## src/rtl/alu_decode_stage.sv

```systemverilog
// RV32I decode-and-register stage for the ALU: OP, OP-IMM and LUI are decoded into
// an ALU command, register addresses and an immediate, then held in a one-entry pipeline register.
module alu_decode_stage #(
    parameter int REG_WIDTH = 32,
    parameter int CNT_WIDTH = 8
) (
    input  logic                 clk,
    input  logic                 rst,
    input  logic                 flush,
    input  logic                 in_valid,
    output logic                 in_ready,
    input  logic [31:0]          in_inst,
    output logic                 out_valid,
    input  logic                 out_ready,
    output logic [3:0]           out_alu_cmd,
    output logic [4:0]           out_rs1_addr,
    output logic [4:0]           out_rs2_addr,
    output logic [4:0]           out_rd_addr,
    output logic [REG_WIDTH-1:0] out_imm,
    output logic                 out_use_imm,
    output logic                 out_illegal,
    output logic [CNT_WIDTH-1:0] illegal_count
);

    localparam logic [3:0] CMD_ADD  = 4'b0000;
    localparam logic [3:0] CMD_SUB  = 4'b0001;
    localparam logic [3:0] CMD_SLT  = 4'b0010;
    localparam logic [3:0] CMD_SLTU = 4'b0011;
    localparam logic [3:0] CMD_AND  = 4'b0100;
    localparam logic [3:0] CMD_OR   = 4'b0101;
    localparam logic [3:0] CMD_XOR  = 4'b0110;
    localparam logic [3:0] CMD_SLL  = 4'b0111;
    localparam logic [3:0] CMD_SRL  = 4'b1000;
    localparam logic [3:0] CMD_SRA  = 4'b1001;

    localparam logic [6:0] OPC_OP    = 7'b0110011;
    localparam logic [6:0] OPC_OPIMM = 7'b0010011;
    localparam logic [6:0] OPC_LUI   = 7'b0110111;
    localparam logic [6:0] F7_BASE   = 7'b0000000;
    localparam logic [6:0] F7_ALT    = 7'b0100000;

    typedef struct packed {
        logic [3:0]           cmd;
        logic [4:0]           rs1;
        logic [4:0]           rs2;
        logic [4:0]           rd;
        logic [REG_WIDTH-1:0] imm;
        logic                 use_imm;
        logic                 illegal;
    } dec_t;

    dec_t                 dec_d, dec_q;
    logic                 valid_d, valid_q;
    logic [CNT_WIDTH-1:0] cnt_d, cnt_q;
    logic                 bad;
    logic                 accept;

    logic [6:0] opcode, f7;
    logic [2:0] f3;

    assign opcode = in_inst[6:0];
    assign f3     = in_inst[14:12];
    assign f7     = in_inst[31:25];

    always_comb begin
        dec_d = '0;
        bad   = 1'b0;
        case (opcode)
            OPC_OP: begin
                dec_d.rs1 = in_inst[19:15];
                dec_d.rs2 = in_inst[24:20];
                dec_d.rd  = in_inst[11:7];
                if (f7 == F7_BASE) begin
                    case (f3)
                        3'b000:  dec_d.cmd = CMD_ADD;
                        3'b001:  dec_d.cmd = CMD_SLL;
                        3'b010:  dec_d.cmd = CMD_SLT;
                        3'b011:  dec_d.cmd = CMD_SLTU;
                        3'b100:  dec_d.cmd = CMD_XOR;
                        3'b101:  dec_d.cmd = CMD_SRL;
                        3'b110:  dec_d.cmd = CMD_OR;
                        default: dec_d.cmd = CMD_AND;
                    endcase
                end else if (f7 == F7_ALT && f3 == 3'b000) begin
                    dec_d.cmd = CMD_SUB;
                end else if (f7 == F7_ALT && f3 == 3'b101) begin
                    dec_d.cmd = CMD_SRA;
                end else begin
                    bad = 1'b1;
                end
            end
            OPC_OPIMM: begin
                dec_d.rs1     = in_inst[19:15];
                dec_d.rd      = in_inst[11:7];
                dec_d.use_imm = 1'b1;
                dec_d.imm     = {{20{in_inst[31]}}, in_inst[31:20]};
                case (f3)
                    3'b000: dec_d.cmd = CMD_ADD;
                    3'b010: dec_d.cmd = CMD_SLT;
                    3'b011: dec_d.cmd = CMD_SLTU;
                    3'b100: dec_d.cmd = CMD_XOR;
                    3'b110: dec_d.cmd = CMD_OR;
                    3'b111: dec_d.cmd = CMD_AND;
                    // Shifts carry a 5-bit shamt; f7 picks logical vs arithmetic
                    3'b001: begin
                        dec_d.imm = {27'b0, in_inst[24:20]};
                        dec_d.cmd = CMD_SLL;
                        bad       = (f7 != F7_BASE);
                    end
                    default: begin
                        dec_d.imm = {27'b0, in_inst[24:20]};
                        if (f7 == F7_BASE)     dec_d.cmd = CMD_SRL;
                        else if (f7 == F7_ALT) dec_d.cmd = CMD_SRA;
                        else                   bad = 1'b1;
                    end
                endcase
            end
            OPC_LUI: begin
                dec_d.cmd     = CMD_ADD;
                dec_d.rd      = in_inst[11:7];
                dec_d.imm     = {in_inst[31:12], 12'b0};
                dec_d.use_imm = 1'b1;
            end
            default: bad = 1'b1;
        endcase
        if (bad) begin
            dec_d         = '0;
            dec_d.illegal = 1'b1;
        end
    end

    assign in_ready = !rst && !flush && (!valid_q || out_ready);
    assign accept   = in_valid && in_ready;

    always_comb begin
        valid_d = valid_q;
        cnt_d   = cnt_q;
        if (flush)          valid_d = 1'b0;
        else if (accept)    valid_d = 1'b1;
        else if (out_ready) valid_d = 1'b0;
        if (accept && dec_d.illegal && cnt_q != '1)
            cnt_d = cnt_q + 1'b1;
    end

    always_ff @(posedge clk or posedge rst) begin
        if (rst) begin
            valid_q <= 1'b0;
            dec_q   <= '0;
            cnt_q   <= '0;
        end else begin
            valid_q <= valid_d;
            cnt_q   <= cnt_d;
            if (accept) dec_q <= dec_d;
        end
    end

    assign out_valid     = valid_q;
    assign out_alu_cmd   = dec_q.cmd;
    assign out_rs1_addr  = dec_q.rs1;
    assign out_rs2_addr  = dec_q.rs2;
    assign out_rd_addr   = dec_q.rd;
    assign out_imm       = dec_q.imm;
    assign out_use_imm   = dec_q.use_imm;
    assign out_illegal   = dec_q.illegal;
    assign illegal_count = cnt_q;

endmodule

```

## config.mk

```make
export PLATFORM = asap7
export DESIGN_NAME = alu_decode_stage
export DESIGN_NICKNAME = d
export VERILOG_FILES = /design/src/rtl/alu_decode_stage.sv
export SDC_FILE = /design/constraint.sdc
export NUM_CORES = 1
export LEC_CHECK = 0
export BUFFER_PORTS_ARGS = -buffer_cell BUFx2_ASAP7_75t_R
export CORE_ASPECT_RATIO = 0.5
export CORE_MARGIN = 3
export CORE_UTILIZATION = 53
export CORNER = TC
export CTS_CLUSTER_SIZE = 24
export DETAILED_ROUTE_END_ITERATION = 16
export GPL_ROUTABILITY_DRIVEN = 0
export PLACE_DENSITY = 0.92
export SYNTH_ARGS = -nofsm -noshare
export SYNTH_HDL_FRONTEND = slang
export SYNTH_SLANG_ARGS = --single-unit
export TNS_END_PERCENT = 10
```

## constraint.sdc

```tcl
# times in ps, capacitances in fF
create_clock -name clk -period 590 [get_ports clk]
set_clock_uncertainty 20 [all_clocks]
set_input_delay 118 -clock clk [delete_from_list [all_inputs] [get_ports clk]]
set_output_delay 118 -clock clk [all_outputs]
set_load 2 [all_outputs]
```

## asap7_excerpts/config.mk

```make
# From asap7/config.mk (excerpt)
# The design's config.mk overrides what is set with ?=.
export DONT_USE_CELLS          = *x1p*_ASAP7* *xp*_ASAP7*
export DONT_USE_CELLS          += SDF* ICG*
export MIN_ROUTING_LAYER       ?= M2
export MIN_CLK_ROUTING_LAYER   ?= M4
export MAX_ROUTING_LAYER       ?= M7
```

## asap7_excerpts/tech.lef

```lef
# From asap7/lef/asap7_tech_1x_201209.lef (excerpt)
LAYER M2
  TYPE ROUTING ;
  DIRECTION HORIZONTAL ;
  WIDTH 0.018 ;
  PITCH 0.045 0.036 ;
END M2
LAYER M3
  TYPE ROUTING ;
  DIRECTION VERTICAL ;
  PITCH 0.036 ;
  WIDTH 0.018 ;
END M3
LAYER M4
  TYPE ROUTING ;
  DIRECTION HORIZONTAL ;
  PITCH 0.048 ;
  WIDTH 0.024 ;
END M4
LAYER M5
  TYPE ROUTING ;
  DIRECTION VERTICAL ;
  PITCH 0.048 ;
  WIDTH 0.024 ;
END M5
LAYER M6
  TYPE ROUTING ;
  DIRECTION HORIZONTAL ;
  PITCH 0.064 ;
  WIDTH 0.032 ;
END M6
LAYER M7
  TYPE ROUTING ;
  DIRECTION VERTICAL ;
  PITCH 0.064 ;
  WIDTH 0.032 ;
  TYPE ROUTING ;
  DIRECTION VERTICAL ;
END M7
# From asap7/lef/asap7sc7p5t_28_R_1x_220121a.lef (excerpt)
SITE asap7sc7p5t
  CLASS CORE ;
  SIZE 0.054 BY 0.270 ;
END asap7sc7p5t
```

## asap7_excerpts/setRC.tcl

```tcl
# From asap7/setRC.tcl (excerpt)
# Resistance in kohm and capacitance in fF, per um of wire. Final timing uses extracted values instead.
set_layer_rc -layer M2 -resistance 4.62311E-02 -capacitance 1.84542E-01
set_layer_rc -layer M3 -resistance 3.63251E-02 -capacitance 1.53955E-01
set_layer_rc -layer M4 -resistance 2.03083E-02 -capacitance 1.89434E-01
set_layer_rc -layer M5 -resistance 1.93005E-02 -capacitance 1.71593E-01
set_layer_rc -layer M6 -resistance 1.18619E-02 -capacitance 1.76146E-01
set_layer_rc -layer M7 -resistance 1.25311E-02 -capacitance 1.47030E-01
set_wire_rc -signal -resistance 3.23151E-02 -capacitance 1.73323E-01
set_wire_rc -clock -resistance 5.13971E-02 -capacitance 1.44549E-01
```

## asap7_excerpts/cells.lib

```liberty
/* Parts of the Liberty data used for synthesis and timing (excerpt, values as in the source).
   Cells: for some kinds of gate, the type with the most instances after synthesis of the first run.
   It also covers part of the worst setup path after layout of the first run. Delay tables are given
   for some arcs of that path, cut to the rows and columns near its slews and loads. Of an arc's
   conditions, only those that set its delay on the path are kept. All files have the units and
   conditions of the first. Other cells, attributes and tables are omitted. */
/* asap7/lib/NLDM/asap7sc7p5t_AO_RVT_TT_nldm_211120.lib.gz */
library (asap7sc7p5t_AO_RVT_TT_nldm_211120) {
  delay_model : table_lookup;
  capacitive_load_unit (1,ff);
  leakage_power_unit : "1pW";
  time_unit : "1ps";
  voltage_unit : "1V";
  nom_temperature : 25;
  nom_voltage : 0.7;
  operating_conditions (PVT_0P7V_25C) {
    process : 1;
    temperature : 25;
    voltage : 0.7;
  }
  lu_table_template (delay_template_7x7_x1) {
    variable_1 : input_net_transition;
    variable_2 : total_output_net_capacitance;
  }
  cell (AOI22x1_ASAP7_75t_R) {
    area : 0.1458;
    leakage_power () {
      value : 176.342;
    }
    pin (Y) {
      direction : output;
      function : "(!A1 * !B1) + (!A1 * !B2) + (!A2 * !B1) + (!A2 * !B2)";
      max_capacitance : 46.08;
      timing () {
        related_pin : "B1";
        timing_sense : negative_unate;
        timing_type : combinational;
        when : "(!A1 * A2 * B2)";
        cell_rise (delay_template_7x7_x1) {
          index_1 ("160, 320");
          index_2 ("0.72, 1.44");
          values ( \
            "34.5226, 40.1649", \
            "46.2066, 53.2686" \
          );
        }
      }
    }
    pin (A1) {
      direction : input;
      capacitance : 1.07125;
    }
    pin (A2) {
      direction : input;
      capacitance : 1.20547;
    }
    pin (B1) {
      direction : input;
      capacitance : 0.977455;
    }
    pin (B2) {
      direction : input;
      capacitance : 1.12135;
    }
  }
}
/* asap7/lib/NLDM/asap7sc7p5t_INVBUF_RVT_TT_nldm_220122.lib.gz */
library (asap7sc7p5t_INVBUF_RVT_TT_nldm_211120) {
  lu_table_template (delay_template_7x7_x1) {
    variable_1 : input_net_transition;
    variable_2 : total_output_net_capacitance;
  }
  cell (BUFx2_ASAP7_75t_R) {
    area : 0.0729;
    pin (Y) {
      direction : output;
      function : "A";
      max_capacitance : 92.16;
      timing () {
        related_pin : "A";
        timing_sense : positive_unate;
        timing_type : combinational;
        cell_fall (delay_template_7x7_x1) {
          index_1 ("5, 10, 20");
          index_2 ("5.76, 11.52");
          values ( \
            "26.7805, 36.4587", \
            "28.4881, 38.1668", \
            "32.0155, 41.7962" \
          );
        }
      }
    }
    pin (A) {
      direction : input;
      capacitance : 0.534279;
    }
  }
  cell (INVx1_ASAP7_75t_R) {
    area : 0.04374;
    leakage_power () {
      value : 51.1588;
    }
    pin (Y) {
      direction : output;
      function : "!A";
      max_capacitance : 46.08;
    }
    pin (A) {
      direction : input;
      capacitance : 0.619928;
    }
  }
}
/* asap7/lib/NLDM/asap7sc7p5t_SEQ_RVT_TT_nldm_220123.lib */
library (asap7sc7p5t_SEQ_RVT_TT_nldm_220123) {
  cell (DFFASRHQNx1_ASAP7_75t_R) {
    area : 0.37908;
    leakage_power () {
      value : 288.555;
    }
    pin (QN) {
      direction : output;
      function : "IQN";
      max_capacitance : 46.08;
    }
    pin (CLK) {
      direction : input;
      capacitance : 0.462899;
    }
    pin (D) {
      direction : input;
      capacitance : 0.561679;
    }
    pin (RESETN) {
      direction : input;
      capacitance : 0.73979;
    }
    pin (SETN) {
      direction : input;
      capacitance : 1.07945;
    }
    ff (IQN,IQNN) {
      clear : "!SETN";
      clocked_on : "CLK";
      next_state : "!D";
      preset : "!RESETN";
    }
  }
}
/* asap7/lib/NLDM/asap7sc7p5t_SIMPLE_RVT_TT_nldm_211120.lib.gz */
library (asap7sc7p5t_SIMPLE_RVT_TT_nldm_211120) {
  lu_table_template (delay_template_7x7_x1) {
    variable_1 : input_net_transition;
    variable_2 : total_output_net_capacitance;
  }
  cell (AND3x1_ASAP7_75t_R) {
    area : 0.08748;
    pin (Y) {
      direction : output;
      function : "(A * B * C)";
      max_capacitance : 46.08;
      timing () {
        related_pin : "C";
        timing_sense : positive_unate;
        timing_type : combinational;
        cell_rise (delay_template_7x7_x1) {
          index_1 ("20, 40, 80");
          index_2 ("0.72, 1.44, 2.88");
          values ( \
            "26.0358, 29.7683, 36.2138", \
            "28.9377, 32.7618, 39.3041", \
            "33.3822, 37.2865, 43.9505" \
          );
        }
      }
    }
    pin (A) {
      direction : input;
      capacitance : 0.589755;
    }
    pin (B) {
      direction : input;
      capacitance : 0.553015;
    }
    pin (C) {
      direction : input;
      capacitance : 0.55229;
    }
  }
  cell (NAND2x1_ASAP7_75t_R) {
    area : 0.08748;
    leakage_power () {
      value : 91.2355;
    }
    pin (Y) {
      direction : output;
      function : "(!A) + (!B)";
      max_capacitance : 46.08;
    }
    pin (A) {
      direction : input;
      capacitance : 0.990183;
    }
    pin (B) {
      direction : input;
      capacitance : 0.990331;
    }
  }
  cell (NOR2x1_ASAP7_75t_R) {
    area : 0.08748;
    pin (Y) {
      direction : output;
      function : "(!A * !B)";
      max_capacitance : 46.08;
      timing () {
        related_pin : "A";
        timing_sense : negative_unate;
        timing_type : combinational;
        cell_rise (delay_template_7x7_x1) {
          index_1 ("10, 20");
          index_2 ("1.44, 2.88, 5.76");
          values ( \
            "13.9278, 19.6124, 30.8605", \
            "16.6966, 22.4117, 33.688" \
          );
        }
      }
      timing () {
        related_pin : "B";
        timing_sense : negative_unate;
        timing_type : combinational;
        cell_fall (delay_template_7x7_x1) {
          index_1 ("10, 20, 40");
          index_2 ("11.52, 23.04, 46.08");
          values ( \
            "44.5342, 81.8424, 156.466", \
            "48.0189, 85.2409, 159.968", \
            "55.0684, 92.5107, 166.811" \
          );
        }
      }
    }
    pin (A) {
      direction : input;
      capacitance : 1.00136;
    }
    pin (B) {
      direction : input;
      capacitance : 1.01718;
    }
  }
  cell (OR4x2_ASAP7_75t_R) {
    area : 0.11664;
    pin (Y) {
      direction : output;
      function : "(A) + (B) + (C) + (D)";
      max_capacitance : 92.16;
      timing () {
        related_pin : "D";
        timing_sense : positive_unate;
        timing_type : combinational;
        cell_fall (delay_template_7x7_x1) {
          index_1 ("10, 20, 40");
          index_2 ("1.44, 2.88");
          values ( \
            "46.4845, 51.2015", \
            "48.3462, 53.0483", \
            "51.7087, 56.423" \
          );
        }
      }
    }
    pin (A) {
      direction : input;
      capacitance : 0.594252;
    }
    pin (B) {
      direction : input;
      capacitance : 0.551577;
    }
    pin (C) {
      direction : input;
      capacitance : 0.548324;
    }
    pin (D) {
      direction : input;
      capacitance : 0.565738;
    }
  }
}
```

Word level (Yosys, flattened, before mapping)

Index checks and enable logic that the tools add are counted.

Flip-flop bits (word level): 62
Input port bits: 37
Word-level logic and storage cells: 64

$add $sub $neg: 1
Equal/unequal tests: 12
Muxes and demuxes: 24
Reduce and logical (&&, ||, !) cells: 18

Operator list:

| cell                  | number |
|---|---|
| $pmux W33 S2          | 1 |
| $pmux W4 S7           | 2 |
| $mux W53              | 1 |
| $mux W32              | 1 |
| $eq A7 B6 Y1 const B  | 3 |
| $mux W4               | 5 |
| $mux W5               | 3 |
| $eq A3 B3 Y1 const B  | 4 |
| $add A8 B1 Y8 const B | 1 |
| $mux W1               | 8 |
| $ne A8 B8 Y1 const B  | 1 |
| $pmux W4 S2           | 1 |
| $eq A7 B5 Y1 const B  | 1 |
| $logic_and A1 B1 Y1   | 7 |
| $logic_not A7 Y1      | 1 |
| $reduce_bool A7 Y1    | 1 |
| $eq A3 B2 Y1 const B  | 2 |
| $reduce_or A6 Y1      | 1 |
| $eq A3 B1 Y1 const B  | 1 |
| $logic_not A1 Y1      | 3 |
| $logic_not A3 Y1      | 1 |
| $pmux W1 S3           | 1 |
| $reduce_bool A3 Y1    | 1 |
| $reduce_or A3 Y1      | 1 |
| 3 further kinds       | 3 |

Logic depth before layout (Yosys ltp)

Gate-level depths: netlist of the first run.

Depth after elaboration: 9
Depth in mapped cells: 7
Gate-level depth less buffers: 6

Least setup slack after synthesis of the first run

Ideal clock, no wire load.

Kind: input to register
From: in rst
To: reg dec_q, in the netlist out_imm[29]
Library setup time: 28.5 ps
Data arrival time: 422.5 ps
Setup slack: 119.0 ps
Stages on the path: 7
Path buffers: 2
Cells stage by stage: INVx2 > OA211x2 > BUFx2 > NAND2x1 > NOR2x1 > BUFx2 > AOI22x1

Word-level cells in the longest chain between the ends: 4

RTL lines:

| item                             | line | text |
|---|---|---|
| start, declared                  | 8    | `input logic rst,` |
| $logic_not A1 Y1 (no line)       | n/a  |  |
| $logic_and A1 B1 Y1 (2 in a row) | 132  | `assign in_ready = !rst && !flush && (!valid_q \|\| out_ready);` |
| via in_ready                     | 11   | `output logic in_ready,` |
| $logic_and A1 B1 Y1              | 133  | `assign accept = in_valid && in_ready;` |
| end signal, assigned             | 148  | `dec_q <= '0;` |
| end signal, assigned             | 153  | `if (accept) dec_q <= dec_d;` |
| end, declared                    | 52   | `dec_t dec_d, dec_q;` |

The timed path passes the listed nets, and every way through them passes these cells.
A chain may end at the register's enable or synchronous reset.

Worst setup path in the final report of the first run

From: in in_inst[2]
To: reg dec_q, in the netlist out_imm[17]

Word-level cells in the longest chain between the ends: 3
Elaborated cells on any way between the ends: 6

RTL lines:

| item                                         | line | text |
|---|---|---|
| start, declared                              | 12   | `input logic [31:0] in_inst,` |
| $eq A7 B6 Y1 or $eq A7 B5 Y1 (tied branches) | 68   | `case (opcode)` |
| $pmux W1 S3 or $pmux W33 S2 (tied branches)  | 68   |  |
| $mux W53 (*)                                 | 126  | `if (bad) begin` |

Every way passes the cells marked *; elsewhere a longest branch is shown, timed or not.

Cells and area after synthesis of the first run, for the excerpt's cell types

Instances and area:

| library cell     | number | total area (µm²) |
|---|---|---|
| INVx1            | 74     | 3.237 |
| DFFASRHQNx1      | 62     | 23.503 |
| NAND2x1          | 22     | 1.925 |
| AOI22x1          | 20     | 2.916 |
| NOR2x1           | 12     | 1.050 |
| AND3x1           | 10     | 0.875 |
| BUFx2            | 10     | 0.729 |
| OR4x2            | 1      | 0.117 |
| other types (26) | 82     | 10.221 |
| all cells        | 293    | 44.571 |

Worst setup path after layout of the first run, arc by arc

Loads are pin plus wire capacitance. Wire resistance can move a delay away from a plain table lookup.

Kind: input to register
Input arrival: 118.0 ps

Arc by arc:

| library cell | timing arc | edge in and out | wire delay to the input (ps) | input transition (ps) | fanout | load capacitance (fF) | arc delay (ps) | arrival at the output (ps) |
|---|---|---|---|---|---|---|---|---|
| BUFx2        | A->Y       | fall->fall      | 0.1                          | 0.2                   | 5      | 5.78                  | 24.8           | 142.9 |
| OR4x2        | D->Y       | fall->fall      | 0.7                          | 25.0                  | 2      | 1.76                  | 50.2           | 193.8 |
| NOR2x1       | A->Y       | fall->rise      | 0.2                          | 18.3                  | 9      | 5.63                  | 32.1           | 226.1 |
| AND3x1       | C->Y       | rise->rise      | 0.8                          | 55.1                  | 1      | 1.23                  | 33.3           | 260.2 |
| NOR2x1       | B->Y       | rise->fall      | 0.1                          | 17.8                  | 21     | 24.33                 | 85.2           | 345.6 |
| AOI22x1      | B1->Y      | fall->rise      | 7.7                          | 185.1                 | 1      | 0.76                  | 36.6           | 390.0 |

Data arrival time: 390.0 ps
Data required time: 606.2 ps
Setup slack: 216.2 ps

==> flow_summary.json, run 1 <==
{
  "outcome": "finished, final reports clean",
  "cts.path.max_buffers": 2,
  "post-cts-setup-buffer-count": 0,
  "totalWireLength_um": 1150,
  "drc_errors": 0,
  "end_kind": "flop",
  "synth_compound_area_frac": 0.201,
  "ys_ff_latch": 62,
  "hold_viol": 0,
  "powerDensity_nw_per_um2": 5210,
  "worstSetupPathType": "in -> reg",
  "netlist_instances": 293,
  "synthXorXnorAreaFrac": 0.0327,
  "vias": 3415,
  "cts_tree": "built",
  "p_clk_frac": 0.322,
  "fillers": 428,
  "ys_seq_area_frac": 0.527,
  "fmax_ghz": 2.68,
  "drv_slew": 0,
  "fin_ws_ps": 216,
  "comb_power_share": 0.260,
  "clock_sinks": 62,
  "cap_violations": 0,
  "grt_pass1_wl_um": 1740,
  "cp.arrival_ps": 390,
  "clkLatencyLatePin_ps": 62,
  "grt_max_degree": 62,
  "portBuffers": 99,
  "coreArea_um2": 80.1,
  "first_pass_iters": 4,
  "vdd_drop_max_mv": 2.50,
  "seqPwrFrac": 0.419,
  "synth_flop_cell": "DFFASRHQNx1",
  "synth_area_um2": 44.6,
  "drtIter0Drc": 134,
  "slew_headroom": 0.292,
  "clock-root-buffer": "BUFx4",
  "period_needed_ps": 374,
  "wl_per_cell_um": 2.28,
  "row_count": 23,
  "via_per_inst": 6.78,
  "grt_util_all_layers": 0.0590,
  "worstPathMaxFanout": 21,
  "diodes": 0,
  "dp_hpwl_um": 930,
  "synth-adder-area-share": 0,
  "synth_comb_area_leader": "compound AO/OA/AOI/OAI gates",
  "syn_to_final_growth_pct": 27.4,
  "die_h_um": 12.5,
  "postCtsHoldBufs": 0,
  "worst_pin_slew_ps": 227,
  "drive_above_1_share": 0.321,
  "initial_core_util": 0.556,
  "route.antenna.remaining_nets": 0,
  "holdCritPathClass": "in -> async",
  "cts.repair.resized": 0,
  "die_x_um": 19.0,
  "start_kind": "input port",
  "boundaryPins": 100,
  "p_sw_uw": 101,
  "synthArstFlopShare": 1.00,
  "ys_warn_count": 1,
  "syn_avg_cell_area_um2": 0.152,
  "setup_tns_ps": 0,
  "final_nets": 490,
  "grt_overflow": 0,
  "cts_buffers": 9,
  "swShare": 0.341,
  "cp.required_ps": 606,
  "clk_pin_slew_ps": 20,
  "die-area_um2": 237,
  "synthDistinctLibCells": 34,
  "min_period_over_period": 0.634,
  "setup_violations": 0,
  "dpl_worst_slack_ps": 154,
  "h-tree-depth": 3,
  "rsz0062_at_grt": "false",
  "grt_pass1_vias": 3230,
  "p_int_uw": 195,
  "synthSimpleGateAreaFrac": 0.140,
  "power_leakage_nw": 37.6
}
## critical path, cell delays in order
cell and delay (ps):
BUFx2 25, OR4x2 50, NOR2x1 32, AND3x1 33
NOR2x1 85, AOI22x1 37
## power by group through the flow
stage                     logic [mW]  registers, mW  clock network (mW)
after floorplan               0.0498          0.124                   0
after global placement        0.0773          0.126                   0
after detailed placement      0.0782          0.127                   0
after CTS                     0.0785          0.124              0.0952
after global routing          0.0823          0.125               0.100
final                         0.0769          0.124              0.0952
## cells in the mapped netlist (2+ instances only)
cell         instances  share of area
AND3x1              10          0.020
DFFASRHQNx1         62           0.53
AND5x1               2         0.0052
INVx1               74          0.073
XNOR2x2              7          0.025
OA211x2              2         0.0052
BUFx3                3         0.0059
AO21x1               4         0.0079
BUFx2               10          0.016
AOI211x1             2         0.0079
AND4x2               4          0.010
AO22x2               5          0.016
OR3x1                3         0.0059
OR2x2                3         0.0059
AOI21x1              4          0.010
AND2x2               2         0.0039
NOR2x1              12          0.024
AO22x1              12          0.035
OR4x1                3         0.0069
AO32x1              15          0.039
NAND2x1             22          0.043
AOI22x1             20          0.065
## sequential cells by signal, indices dropped and copies added (netlist names)
register       flops
out_rd_addr        5
out_valid          1
out_alu_cmd        4
out_rs1_addr       5
out_imm           32
out_rs2_addr       5
illegal_count      8
out_illegal        1
out_use_imm        1
## cell families (layout without fill, tap and decap cells)
kind of cell	count (synthesis)	in the layout
DFF	62	62
and+or+nand+nor	65	65
other	1	62
xor gates and xnor gates	9	9
buffers and inverters	89	193
AOI/OAI and AO/OA	67	67
## routing by layer
metal | global-route usage | wire length [um] | vias to the layer above
M1 | - | - | 1233
M2 | 0.102 | 312 | 1793
M3 | 0.117 | 537 | 294
M4 | 0.0316 | 157 | 95
M5 | 0.0417 | 144 | 0
M6 | 0 | 0 | 0
M7 | 0 | 0 | -
## cell usage in the layout, fill, tap and decap left out, drive strengths merged
cell	n
OR5	1
AOI211	2
OR4	4
NOR3	1
OA31	1
INV	78
AO21	4
OR2	3
AO22	17
DFFASRHQN	62
AO211	1
XNOR2	8
TIEHI	62
AO221	1
AND3	10
AND4	4
BUF	115
NAND2	22
AND2	2
OA211	2
NOR2	12
AO32	15
AOI22	20
AND5	3
AOI21	4
XOR2	1
OR3	3
## cell type report
class | instances | area, um^2 | share of cell area
sequential | 62 | 23.5 | 0.414
multi-input combinational | 141 | 16.7 | 0.294
timing repair buffer | 101 | 7.39 | 0.130
inverter | 76 | 3.37 | 0.0593
tie | 62 | 2.71 | 0.0478
clock buffer | 14 | 1.65 | 0.0290
tap | 46 | 1.34 | 0.0236
clock inverter | 2 | 0.146 | 0.00257
## per-stage QoR
step	util	hold slack, ps	instance area, um^2	cells	power, mW
floorplan	-	35.3	47.2	354	0.174
global route	0.708	31.2	56.8	504	0.307
finish	0.708	34.3	56.8	504	0.296
detailed placement	0.686	37.4	55.0	488	0.205
CTS	0.708	33.3	56.8	504	0.298
global placement	0.686	37.0	55.0	488	0.203
## worst paths after layout
check                                  from               end  slack (ps)  cells after the start
max                              in_inst[2]       out_imm[17]         216                      6
min                                     rst         out_valid          34                      2
max reg2reg                illegal_count[1]  illegal_count[1]         281                      5
min reg2reg                     out_imm[19]       out_imm[19]          37                      1
max in group asynchronous               rst  illegal_count[3]         401                      3
min in group clk                out_imm[19]       out_imm[19]          37                      1
Power figures use the tool's default switching activity.
==> run 2: changes to the inputs <==
clock period = 360 ps   (was 590 ps; I/O delays follow)
==> run 2 against run 1 <==
Sequential cell count unchanged. Critical path depth decreased by 1. Hold slack got worse by 27 ps. Register-to-register slack worse by 230 ps. Die area did not move. Combinational power increased by 66%. Sequential share of layout area decreased by 0.97 points. Largest power group unchanged.
==> flow_summary.json, run 2 (synthesized netlist as in run 1, its figures left out) <==
{
  "outcome": "finished, final reports clean",
  "critPathMostFrequentCell": "OR3x1",
  "r2r_slack_ps": 54,
  "diodes": 0,
  "whs_path_depth": 2,
  "clk_pin_slew_ps": 21,
  "worstSetupPathType": "reg -> reg",
  "layout_common_cells": "BUFx2 (100), INVx1 (74), DFFASRHQNx1 (62), TIEHIx1 (62), NAND2x1 (22)",
  "powerDensity_nw_per_um2": 8670,
  "min_period_over_period": 0.851,
  "worst_pin_slew_ps": 118,
  "h-tree-depth": 3,
  "cp.arrival_ps": 333,
  "grt_max_degree": 63,
  "via_per_inst": 6.86,
  "vias": 3533,
  "route.antenna.remaining_nets": 0,
  "drive_above_1_share": 0.337,
  "clkLatencyLatePin_ps": 62,
  "cts_buffers": 9,
  "die-area_um2": 237,
  "die_x_um": 19.0,
  "cts.path.max_buffers": 2,
  "slowest_delay_ps": 75,
  "row_count": 23,
  "worstReg2RegEnd": "illegal_count[1]",
  "syn_to_final_growth_pct": 30.4,
  "layout_commonest_cell": "BUFx2",
  "portBuffers": 99,
  "start_kind": "flop",
  "critPathSlowestCell": "DFFASRHQNx1",
  "crit_path_cell_trace": "OR3x1 > OR4x1 > OR3x1 > AND3x1 > XNOR2x2",
  "power_leakage_nw": 40.1,
  "p_total_uw": 504,
  "use_m2": 0.102,
  "r2r_cells": 5,
  "largest_reg_flops": 32,
  "drv_slew": 0,
  "global_route.usage.m3": 0.111,
  "drc_errors": 0,
  "cap_violations": 0,
  "cts_tree": "built",
  "clock_sinks": 62,
  "holdPathEnd": "out_rd_addr[3]",
  "route.m3.wl_um": 520,
  "drtIter0Drc": 68,
  "grt_util_all_layers": 0.0593,
  "fmax_ghz": 3.26,
  "grt_pass1_vias": 3173,
  "coreArea_um2": 80.1,
  "boundaryPins": 100,
  "wl_m2_um": 325,
  "postCtsHoldBufs": 0,
  "totalWireLength_um": 1170,
  "m4_wirelength_um": 145,
  "grt_pass1_wl_um": 1740,
  "final_nets": 501,
  "initial_core_util": 0.556,
  "reg2reg_from": "illegal_count[1]",
  "grt_use_m4": 0.0316,
  "top_usage_layer": "M3",
  "clock-root-buffer": "BUFx4",
  "cp.required_ps": 387,
  "period_needed_ps": 306,
  "grt_overflow": 0,
  "setup_tns_ps": 0,
  "rsz0062_at_grt": "false",
  "holdCritPathClass": "in -> reg",
  "end_kind": "flop",
  "wl_per_cell_um": 2.26,
  "path_buf_inv": 0,
  "vdd_drop_max_mv": 4.73,
  "fillers": 370,
  "slew_headroom": 0.632,
  "min_from": "in_inst[10]",
  "setup_violations": 0,
  "dp_hpwl_um": 946,
  "hold_viol": 0,
  "cts.repair.resized": 0,
  "die_h_um": 12.5,
  "post-cts-setup-buffer-count": 0,
  "path_delay_family": "simple AND/OR/NAND/NOR gates",
  "first_pass_iters": 4,
  "worstPathMaxFanout": 6
}
[run 2: worst register-to-register path, stage delays in order, from the launching register on]
cell and delay [ps]:
DFFASRHQNx1 75, OR3x1 41, OR4x1 49, OR3x1 47
AND3x1 29, XNOR2x2 30
[run 2: layer usage]
metal  up-vias  part of all wire
M3         314              0.45
M6           0                 0
M1        1255                 -
M2        1863              0.28
M7           -                 0
M5           0              0.15
M4         101              0.12
[run 2: through the flow]
stage	setup WS [ps]	hold slack [ps]	std cells	area (um^2)	util
global placement	9.67	36.7	499	56.1	0.700
CTS	53.2	5.78	515	58.1	0.725
finish	53.6	7.60	515	58.1	0.725
floorplan	1.63	35.3	354	47.3	-
global route	45.5	3.62	515	58.1	0.725
detailed placement	6.24	37.2	499	56.1	0.700
[run 2: worst max path at each step]
stage / startpoint / to / cells after the start
global route: illegal_count[1] / illegal_count[1] / 5
floorplan: rst / illegal_count[5] / 7
finish: illegal_count[1] / illegal_count[1] / 5
global placement: in_inst[25] / illegal_count[5] / 7
CTS: illegal_count[1] / illegal_count[1] / 5
detailed placement: in_inst[25] / illegal_count[5] / 7
[run 2: area by class of cell]
| class | count | area (um^2) | area share |
|---|---|---|---|
| clock buffers | 15 | 1.95 | 0.0336 |
| clock inverters | 1 | 0.0729 | 0.00125 |
| inverters | 76 | 3.41 | 0.0587 |
| multi-input cells | 141 | 16.7 | 0.287 |
| flip-flops and latches | 62 | 23.5 | 0.404 |
| well taps | 46 | 1.34 | 0.0231 |
| tie cells | 62 | 2.71 | 0.0467 |
| repair buffers | 112 | 8.47 | 0.146 |
[run 2: power breakdown]
group	switching, mW	total (mW)	internal, mW
sequential	0.0248	0.203	0.178
clock	0.0709	0.172	0.102
combinational	0.0701	0.128	0.0582
total	0.166	0.504	0.338
